### src/rtl/vend_pkg.sv
// vend_pkg: channel indices (index order is arbitration priority) and debounce defaults.
package vend_pkg;
    localparam int CH_DIME        = 0;
    localparam int CH_NICKEL      = 1;
    localparam int CH_DISPENSE    = 2;
    localparam int NUM_CH         = 3;
    localparam int DEBOUNCE_SIM   = 3;
    localparam int DEBOUNCE_BOARD = 1_000_000;
endpackage

### src/rtl/coin_input_conditioner_if.sv
// coin_input_conditioner_if: raw board inputs in, clean event pulses out.
interface coin_input_conditioner_if;
    logic nickel_raw;
    logic dime_raw;
    logic dispense_raw;
    logic nickel_pulse;
    logic dime_pulse;
    logic dispense_pulse;
    logic pending;
    modport master (
        output nickel_raw, dime_raw, dispense_raw,
        input  nickel_pulse, dime_pulse, dispense_pulse, pending
    );
    modport slave (
        input  nickel_raw, dime_raw, dispense_raw,
        output nickel_pulse, dime_pulse, dispense_pulse, pending
    );
endinterface

### src/rtl/debounce_channel.sv
// debounce_channel: 2-FF sync, hold-for-N-cycles debounce, rising-edge detect.
module debounce_channel #(
    parameter int DEBOUNCE_CYCLES = 3
) (
    input  logic clk,
    input  logic rst,
    input  logic raw,
    output logic rise
);
    localparam int CNT_W = $clog2(DEBOUNCE_CYCLES + 1);
    localparam logic [CNT_W-1:0] LAST = CNT_W'(DEBOUNCE_CYCLES - 1);
    logic s1, s2, stable, stable_d;
    logic [CNT_W-1:0] cnt;
    always_ff @(posedge clk) begin
        if (rst) begin
            {s1, s2, stable, stable_d} <= '0;
            cnt <= '0;
        end else begin
            s1 <= raw;
            s2 <= s1;
            stable_d <= stable;
            if (s2 == stable) begin
                cnt <= '0;
            end else if (cnt == LAST) begin
                stable <= s2;
                cnt <= '0;
            end else begin
                cnt <= cnt + CNT_W'(1);
            end
        end
    end
    assign rise = stable & ~stable_d;
endmodule

### src/rtl/coin_input_conditioner.sv
// coin_input_conditioner: three conditioned channels queued into a fixed-priority
// one-pulse-per-cycle arbiter (dime > nickel > dispense).
module coin_input_conditioner
    import vend_pkg::*;
#(
    parameter int DEBOUNCE_CYCLES = DEBOUNCE_SIM
) (
    input logic clk,
    input logic rst,
    coin_input_conditioner_if.slave bus
);
    logic [NUM_CH-1:0] raw, rise, flags, req, grant, pulse_q;
    logic pending_q;
    assign raw[CH_DIME]     = bus.dime_raw;
    assign raw[CH_NICKEL]   = bus.nickel_raw;
    assign raw[CH_DISPENSE] = bus.dispense_raw;
    for (genvar c = 0; c < NUM_CH; c++) begin : g_ch
        debounce_channel #(.DEBOUNCE_CYCLES(DEBOUNCE_CYCLES)) u_ch (
            .clk  (clk),
            .rst  (rst),
            .raw  (raw[c]),
            .rise (rise[c])
        );
    end
    // A rise may be granted in the cycle it arrives; lowest index set wins.
    always_comb begin
        req   = flags | rise;
        grant = req & (~req + NUM_CH'(1));
    end
    always_ff @(posedge clk) begin
        if (rst) begin
            flags     <= '0;
            pulse_q   <= '0;
            pending_q <= 1'b0;
        end else begin
            flags     <= req & ~grant;
            pulse_q   <= grant;
            pending_q <= |(req & ~grant);
        end
    end
    assign bus.dime_pulse     = pulse_q[CH_DIME];
    assign bus.nickel_pulse   = pulse_q[CH_NICKEL];
    assign bus.dispense_pulse = pulse_q[CH_DISPENSE];
    assign bus.pending        = pending_q;
endmodule

### src/flat_wrapper.sv
// flat-port wrapper written by rule: the top's interface ports become plain ports
module coin_input_conditioner_flat import vend_pkg::*;
#(
    parameter int DEBOUNCE_CYCLES = DEBOUNCE_SIM
)
  (clk, rst, bus_nickel_raw, bus_dime_raw, bus_dispense_raw, bus_nickel_pulse, bus_dime_pulse, bus_dispense_pulse, bus_pending);
  coin_input_conditioner_if bus_i ();
  input logic clk;
  input logic rst;
  input wire logic [$bits(bus_i.nickel_raw)-1:0] bus_nickel_raw;
  input wire logic [$bits(bus_i.dime_raw)-1:0] bus_dime_raw;
  input wire logic [$bits(bus_i.dispense_raw)-1:0] bus_dispense_raw;
  output wire logic [$bits(bus_i.nickel_pulse)-1:0] bus_nickel_pulse;
  output wire logic [$bits(bus_i.dime_pulse)-1:0] bus_dime_pulse;
  output wire logic [$bits(bus_i.dispense_pulse)-1:0] bus_dispense_pulse;
  output wire logic [$bits(bus_i.pending)-1:0] bus_pending;
  assign bus_i.nickel_raw = bus_nickel_raw;
  assign bus_i.dime_raw = bus_dime_raw;
  assign bus_i.dispense_raw = bus_dispense_raw;
  assign bus_nickel_pulse = bus_i.nickel_pulse;
  assign bus_dime_pulse = bus_i.dime_pulse;
  assign bus_dispense_pulse = bus_i.dispense_pulse;
  assign bus_pending = bus_i.pending;
  coin_input_conditioner #(.DEBOUNCE_CYCLES(DEBOUNCE_CYCLES)) u_core (.clk(clk), .rst(rst), .bus(bus_i));
endmodule
### config.mk
export PLATFORM = asap7
export DESIGN_NAME = coin_input_conditioner_flat
export DESIGN_NICKNAME = d
export VERILOG_FILES = /design/src/rtl/vend_pkg.sv /design/src/rtl/coin_input_conditioner_if.sv /design/src/rtl/debounce_channel.sv /design/src/rtl/coin_input_conditioner.sv /design/src/flat_wrapper.sv
export SDC_FILE = /design/constraint.sdc
export NUM_CORES = 1
export LEC_CHECK = 0
export BUFFER_PORTS_ARGS = -buffer_cell BUFx2_ASAP7_75t_R
export CORE_ASPECT_RATIO = 1.1
export CORE_MARGIN = 1
export CORE_UTILIZATION = 40
export CORNER = TC
export CTS_BUF_LIST = BUFx16f_ASAP7_75t_R
export CTS_CLUSTER_DIAMETER = 30
export CTS_CLUSTER_SIZE = 20
export DETAILED_ROUTE_END_ITERATION = 7
export GPL_TIMING_DRIVEN = 0
export SLEW_MARGIN = 20
export SYNTH_ARGS = -nofsm -noshare
export SYNTH_HDL_FRONTEND = slang
export SYNTH_SLANG_ARGS = --single-unit
### constraint.sdc
# times in ps, capacitances in fF
create_clock -name clk -period 236 [get_ports clk]
set_clock_uncertainty 20 [all_clocks]
set_input_delay 23.6 -clock clk [delete_from_list [all_inputs] [get_ports clk]]
set_output_delay 23.6 -clock clk [all_outputs]
set_load 5 [all_outputs]
==> run_results.csv, run 1 <==
group,metric,value,unit
flow_run,timing.max_cap.violations,0,
global_routing,grt_use_total,3.457,%
timing,worst_slew_pin_slew,48.53,ps
logic_synthesis,synth_top_area_cell,"DFFHQNx1",
layout,fin_cells,134,
outcome,status,"completed",
layout,fill_cells,142,
detailed_routing,totalWireLength,137,um
placed_design,dp_hpwl,98.20,um
cts,hold_buffers,4,
layout,final_area,14.77,um2
timing,maxSlewHeadroom,84.83,%
layout,finalNetCount,100,
timing,final.period_utilization,75.88,%
critical_path,path_cells,"OA21x2, AOI211x1, AO21x2",
logic_synthesis,synth.top_cell.area_share,59.78,%
logic_synthesis,ys_warn_count,1,
placed_design,io_buffers,8,
floorplan,die_area,54.93,um2
layout,antennaDiodeCount,0,
timing,drv_slew,0,
detailed_routing,postRouteAntennaNets,0,
critical_path,worst-path-max-fanout,4,
cts,clockRootBuffer,"BUFx16f",
critical_path,cp-end-kind,"register",
critical_path,worstPathRequired,248,ps
power_and_ir_drop,ir_drop,9422,uV
detailed_routing,drtPass1Iterations,2,
layout,syn_to_final_growth,26.15,%
logic_synthesis,synth-seq-cells,24,
placed_design,dp.cells,126,
critical_path,crit_path_start_kind,"register",
timing,finalSetupViolCount,0,
logic_synthesis,post_synth_num_cell_types,17,
floorplan,io_pins,9,
cts,ctsResizeCount,0,
logic_synthesis,syn_inst,78,
timing,holdWs,3.743,ps
global_routing,grt-ovfl-total,0,
cts,cts_setup_buffers,0,
critical_path,crit_type,"register to register",
placed_design,placed_area,13.46,um2
detailed_routing,via_per_inst,4.612,
timing,fmax,5584,MHz
detailed_routing,vias,618,
floorplan,start_util,42.26,%
floorplan,fp.coreArea,27.70,um2
critical_path,slowest_delay,67,ps
cts,cts_sinks,24,
layout,drive_gt1_share,34.04,%
cts,htree_levels,1,
logic_synthesis,synth_area_per_cell,0.1501,um2
cts,clock_latency,37,ps
critical_path,critPathSlowestCell,"DFFHQNx1",
global_routing,grt_start_max_net_pins,14,
critical_path,path_buf_inv,0,
layout,finish.utilization,53.32,%
logic_synthesis,synth-seq-area-share,59.78,%
timing,setup_tns,0,ps
worst_hold_path,whs_path_depth,3,
worst_hold_path,hold_path.class,"primary input to register",
timing,min_period,179.1,ps
cts,cts_tree,"done",
layout,final_common_cell,"DFFHQNx1",
timing,rsz0062_at_grt,"no",
layout,final_cell_mix,"24 x DFFHQNx1, 13 x BUFx2, 12 x INVx1, 8 x NOR2x1, 7 x AND2x2",
logic_synthesis,netlist_area,11.71,um2
global_routing,grt_pass1_wl,237,um
cts,clock_path_buffers,2,
detailed_routing,drtIter0Drc,4,
cts,clkTransAtPathRegs,11,ps
power_and_ir_drop,power.density,17980,mW/mm2
floorplan,rows,20,
logic_synthesis,synth_nets,83,
floorplan,die-width,7.158,um
detailed_routing,drc,0,
power_and_ir_drop,p_leak,0.01293,uW
critical_path,cpLargestDelayFamily,"compound AO/OA/AOI/OAI gates",
logic_synthesis,synth.top_cells.by_area,"DFFHQNx1 60%, NOR2x1 6.0%, AND2x2 5.2%",
placed_design,gp_congestion,0.4655,
critical_path,crit_cells,3,
timing,hold_viol_final,0,
cts,cts_buffers,3,
detailed_routing,wl_per_cell,1.022,um
floorplan,chipHeight,7.674,um
critical_path,worstPathArrival,191,ps
critical_path,r2r_cells,3,
global_routing,grt_pass1_vias,630,
==> kinds of logic (layout without fill, tap and decap cells) <==
family	Yosys count	count (layout)	share of synthesized area [%]
compound gates	8	8	8.095
xor+xnor	3	3	4.110
buf+inv	15	31	6.351
flops	24	24	59.78
simple gates	28	28	21.67
==> worst reg2reg max path: cells and delay by family, from the launching register on <==
| kind | cells | stage delay, ps |
|---|---|---|
| compound gates | 3 | 88 |
| flops | 1 | 67 |
==> final timing paths <==
check,startpoint,to,slack [ps]
worst min-delay path,bus_dispense_raw,u_core.g_ch[2].u_ch.s1,4
worst max register to register,u_core.g_ch[1].u_ch.stable,u_core.bus.pending,57
worst max-delay path,u_core.g_ch[1].u_ch.stable,u_core.bus.pending,57
worst min register to register,u_core.g_ch[1].u_ch.s1,u_core.g_ch[1].u_ch.s2,30
==> layout make-up <==
class	count	area (um2)	share of cell area (%)
plain buffers	2	0.1604	1.086
well taps	40	1.166	7.897
clock inverters	1	0.05832	0.3949
repair buffers	12	0.8748	5.923
clock buffers	3	0.9623	6.515
inverters	13	0.5832	3.949
flip-flops and latches	24	6.998	47.38
multi-input cells	39	3.966	26.85
==> synthesized netlist by cell type <==
cell and instances:
AO21x2 1, AND2x2 7, BUFx3 1, DFFHQNx1 24
OAI21x1 3, AOI21x1 1, NOR2x1 8, XOR2x2 3
AND4x1 6, AOI211x1 1, BUFx2 1, OA21x2 2
INVx1 12, NAND2x1 1, INVx2 1, OR3x1 3
AND3x1 3
==> power by group <==
part           internal [uW]  switching, uW  total, uW
registers                124           1.12        125
clock network           89.2           42.8        132
logic                   4.60           4.20       8.81
total                    217           48.2        266
==> metal layers <==
layer	part of all wire (%)	wire [um]	global-route usage, %	vias to the layer above
M7	0	0	0	-
M6	0	0	0	0
M5	1.5	2	1.395	0
M4	9.5	13	2.546	5
M3	49	67	6.978	14
M2	39	54	6.114	322
M1	-	-	-	277
==> stage by stage <==
step | total power [uW] | worst slack (ps)
after global routing | 271.0 | 47.91
final | 265.6 | 56.91
after detailed placement | 135.3 | 54.34
after CTS | 267.1 | 55.99
after floorplan | 133.4 | 62.37
after global placement | 135.2 | 55.59
==> state kept, by name (all words and copies together) (netlist names) <==
signal                     flops
u_core.g_ch.u_ch.stable_d      3
u_core.g_ch.u_ch.s1            3
u_core.g_ch.u_ch.stable        3
u_core.g_ch.u_ch.s2            3
u_core.flags                   2
u_core.pulse_q                 3
u_core.g_ch.u_ch.cnt           6
u_core.bus.pending             1
No activity file was read; power rests on OpenSTA's default activity.
==> inputs of run 2 (changes only) <==
- clock period: 236 -> 190 ps (I/O delays scaled with it)
==> run_results.csv, run 2 (same netlist as run 1, synthesis figures left out) <==
group,metric,value,unit
outcome,status,"completed",
cts,clock_latency,37,ps
layout,final_common_cell,"DFFHQNx1",
layout,top_register,"u_core.g_ch.u_ch.cnt",
worst_hold_path,whs_path_depth,4,
global_routing,grt_use_total,3.484,%
layout,fill_cells,138,
timing,hold_viol_final,0,
global_routing,grt-ovfl-total,0,
cts,clockRootBuffer,"BUFx16f",
timing,finalSetupViolCount,0,
flow_run,timing.max_cap.violations,0,
timing,setup_tns,0,ps
critical_path,cp-end-kind,"register",
cts,clock_path_buffers,2,
timing,maxSlewHeadroom,84.77,%
layout,final_cell_mix,"24 x DFFHQNx1, 16 x BUFx2, 12 x INVx1, 8 x NOR2x1, 7 x AND2x2",
power_and_ir_drop,power.density,22080,mW/mm2
floorplan,io_pins,9,
timing,worst_slew_pin_slew,48.73,ps
floorplan,rows,20,
power_and_ir_drop,p_leak,0.01314,uW
cts,cts_tree,"done",
layout,antennaDiodeCount,0,
worst_hold_path,hold_path.class,"primary input to register",
worst_hold_path,hold_path_end,"u_core.g_ch[1].u_ch.cnt[0]",
cts,cts_sinks,24,
cts,ctsResizeCount,0,
layout,largest_reg_flops,6,
timing,fmax,5579,MHz
layout,finalNetCount,103,
cts,htree_levels,1,
global_routing,grt_start_max_net_pins,14,
critical_path,r2r-start,"u_core.g_ch[1].u_ch.stable",
detailed_routing,drtPass1Iterations,2,
timing,final.period_utilization,94.33,%
detailed_routing,postRouteAntennaNets,0,
detailed_routing,drtIter0Drc,4,
placed_design,io_buffers,8,
critical_path,worstPathArrival,191,ps
cts,clkTransAtPathRegs,11,ps
worst_hold_path,hp-start,"rst",
floorplan,chipHeight,7.674,um
critical_path,worstPathRequired,202,ps
detailed_routing,via_per_inst,4.569,
placed_design,gp_congestion,0.4655,
cts,hold_buffers,7,
timing,holdWs,4.115,ps
timing,drv_slew,0,
timing,min_period,179.2,ps
timing,rsz0062_at_grt,"no",
cts,cts_buffers,3,
detailed_routing,vias,626,
layout,drive_gt1_share,36.08,%
detailed_routing,wl_per_cell,1.015,um
global_routing,grt_pass1_vias,642,
critical_path,r2r_end,"u_core.bus.pending",
global_routing,grt_pass1_wl,239,um
critical_path,crit_type,"register to register",
placed_design,dp_hpwl,98.20,um
critical_path,crit_path_start_kind,"register",
floorplan,die-width,7.158,um
floorplan,fp.coreArea,27.70,um2
detailed_routing,totalWireLength,139,um
critical_path,r2r_slack,11,ps
detailed_routing,drc,0,
cts,cts_setup_buffers,0,
power_and_ir_drop,ir_drop,11720,uV
critical_path,r2r_cells,3,
layout,syn_to_final_growth,28.02,%
floorplan,die_area,54.93,um2
floorplan,start_util,42.26,%
critical_path,worst-path-max-fanout,4,
run 2: metal layers:
| metal | GRT usage [%] | routed length, um | up-vias |
|---|---|---|---|
| M1 | - | - | 283 |
| M2 | 6.114 | 55 | 324 |
| M3 | 7.093 | 68 | 14 |
| M4 | 2.546 | 13 | 5 |
| M5 | 1.395 | 2 | 0 |
| M6 | 0 | 0 | 0 |
| M7 | 0 | 0 | - |
run 2: worst max-delay path by stage:
stage                                          start            endpoint  slack (ps)  cells past startpoint
after floorplan           u_core.g_ch[1].u_ch.stable  u_core.bus.pending          16                      3
after global placement    u_core.g_ch[1].u_ch.stable  u_core.bus.pending          10                      3
after detailed placement  u_core.g_ch[1].u_ch.stable  u_core.bus.pending           8                      3
after CTS                 u_core.g_ch[1].u_ch.stable  u_core.bus.pending          10                      3
after global routing      u_core.g_ch[0].u_ch.stable  u_core.bus.pending           2                      4
final                     u_core.g_ch[1].u_ch.stable  u_core.bus.pending          11                      3
run 2: area by class of cell:
class                   count  area (um2)  area share, %
flip-flops and latches     24       6.998          46.69
multi-input cells          39       3.966          26.46
well taps                  40       1.166          7.782
repair buffers             15       1.094          7.296
clock buffers               3      0.9623          6.420
inverters                  13      0.5832          3.891
plain buffers               2      0.1604          1.070
clock inverters             1     0.05832         0.3891
run 2: critical path, cell delays in order, from the launching register on:
cell and delay, ps:
DFFHQNx1 67, OA21x2 35, AOI211x1 23, AO21x2 30
run 2: stage by stage:
stage	setup WS, ps	power [uW]	instance area, um2	std cells	utilization, %
after floorplan	16.37	165.7	11.71	78	-
after global placement	9.590	167.9	13.46	126	48.58
after detailed placement	8.342	168.1	13.46	126	48.58
after CTS	9.992	332.7	14.99	137	54.11
after global routing	1.915	337.6	14.99	137	54.11
final	10.76	331.0	14.99	137	54.11
run 2: power by group:
part           switching, uW  internal (uW)  leakage [uW]
clock                   53.3            111       0.00159
sequential              1.40            154       0.00530
combinational           5.45           6.50       0.00625
==> inputs of run 3 (changes only) <==
- CORE_MARGIN: 1 -> default
- CORE_UTILIZATION: 40 -> 50
- PLACE_DENSITY: default -> 0.71
==> run_results.csv, run 3 (same netlist as run 1, synthesis figures left out) <==
group,metric,value,unit
layout,fin_cells,133,
timing,rsz0062_at_grt,"no",
timing,maxSlewHeadroom,84.62,%
timing,min_period,180.4,ps
detailed_routing,postRouteAntennaNets,0,
power_and_ir_drop,switching_share,18.10,%
cts,hold_buffers,7,
cts,cts_tree,"done",
critical_path,r2r_slack,10,ps
cts,cts_sinks,24,
detailed_routing,drtIter0Drc,8,
global_routing,grt_use_total,4.157,%
layout,syn_to_final_growth,27.02,%
placed_design,gp_congestion,0.4887,
layout,seq_area,6.998,um2
critical_path,worstPathRequired,202,ps
layout,largest_reg_flops,6,
layout,antennaDiodeCount,0,
critical_path,worstPathArrival,192,ps
floorplan,die_area,46.78,um2
cts,clock_latency,36,ps
timing,final.period_utilization,94.94,%
placed_design,placed_area,13.34,um2
global_routing,grt_pass1_wl,246,um
worst_hold_path,hp-start,"rst",
detailed_routing,wl_per_cell,1.015,um
floorplan,start_util,53.11,%
timing,drv_slew,0,
critical_path,r2r-start,"u_core.g_ch[1].u_ch.stable",
detailed_routing,vias,633,
critical_path,startpoint,"u_core.g_ch[1].u_ch.stable",
power_and_ir_drop,net-switching-power,59.87,uW
global_routing,grt_pass1_vias,655,
worst_hold_path,hold_path.class,"primary input to register",
power_and_ir_drop,power.density,22240,mW/mm2
placed_design,io_buffers,8,
layout,final_area,14.87,um2
placed_design,dp.cells,122,
layout,final_common_cell,"DFFHQNx1",
power_and_ir_drop,ir_drop,8907,uV
power_and_ir_drop,p_leak,0.01314,uW
outcome,status,"completed",
timing,finalSetupViolCount,0,
cts,htree_levels,1,
layout,finish.utilization,67.46,%
timing,setup_tns,0,ps
critical_path,crit_path_start_kind,"register",
timing,hold_viol_final,0,
cts,cts_setup_buffers,0,
layout,top_register,"u_core.g_ch.u_ch.cnt",
cts,clock_path_buffers,2,
floorplan,io_pins,9,
global_routing,grt-ovfl-total,0,
floorplan,die-width,6.613,um
floorplan,rows,18,
layout,multi_input_area,3.966,um2
detailed_routing,drtPass1Iterations,2,
detailed_routing,via_per_inst,4.759,
layout,final_cell_mix,"24 x DFFHQNx1, 16 x BUFx2, 12 x INVx1, 8 x NOR2x1, 7 x AND2x2",
detailed_routing,drc,0,
layout,drive_gt1_share,36.08,%
cts,cts_buffers,3,
global_routing,grt_start_max_net_pins,14,
floorplan,fp.coreArea,22.05,um2
power_and_ir_drop,combPwrFrac,3.6,%
detailed_routing,totalWireLength,135,um
placed_design,dp_hpwl,96.70,um
cts,clkTransAtPathRegs,11,ps
layout,fill_cells,119,
power_and_ir_drop,p_seq_share,46.9,%
critical_path,cp-end-kind,"register",
timing,fmax,5544,MHz
flow_run,timing.max_cap.violations,0,
critical_path,worst-path-max-fanout,4,
power_and_ir_drop,p_int,270.8,uW
timing,worst_slew_pin_slew,49.21,ps
power_and_ir_drop,clkPwrFrac,49.5,%
cts,clockRootBuffer,"BUFx16f",
layout,finalNetCount,103,
floorplan,chipHeight,7.074,um
critical_path,crit_type,"register to register",
cts,ctsResizeCount,0,
## run 3: cell counts in the layout (fill, tap and decap cells not counted)
Identical to the previous run, type by type.
## run 3: cell type report
type                    count  share of cell area (%)
plain buffers               2                   1.078
clock buffers               3                   6.471
clock inverters             1                  0.3922
inverters                  13                   3.922
multi-input cells          39                   26.67
flip-flops and latches     24                   47.06
well taps                  36                   7.059
repair buffers             15                   7.353
## run 3: power groups by stage
stage / Combinational (uW) / Clock, uW / Sequential, uW
floorplan: 7.39 / 0 / 158
global placement: 9.49 / 0 / 158
detailed placement: 9.61 / 0 / 158
CTS: 12.0 / 164 / 155
global route: 12.6 / 169 / 155
finish: 12.0 / 164 / 155
## run 3: layer usage
layer | global-route usage (%) | vias up | routed length, um
M4 | 2.482 | 5 | 12
M1 | - | 283 | -
M6 | 0 | 0 | 0
M5 | 1.918 | 0 | 3
M3 | 8.850 | 16 | 69
M2 | 7.072 | 329 | 49
M7 | 0 | - | 0
## run 3: worst max-delay path, stage by stage, from the launching register on
cell      delay (ps)
DFFHQNx1          67
OA21x2            35
AOI211x1          24
AO21x2            30
## run 3: stage by stage
stage / setup WS [ps] / hold WS [ps] / power (uW)
finish: 9.617 / 4.971 / 330.7
global route: 1.637 / 6.614 / 336.2
CTS: 9.427 / 5.279 / 331.3
detailed placement: 8.430 / 21.83 / 168.1
global placement: 9.888 / 21.74 / 167.9
floorplan: 16.37 / 5.046 / 165.7
## run 3: final timing paths
check	endpoint	cells after the start
worst min-delay path	u_core.g_ch[1].u_ch.cnt[0]	4
worst max register to register	u_core.bus.pending	3
worst min register to register	u_core.g_ch[0].u_ch.s2	1
worst max-delay path	u_core.bus.pending	3
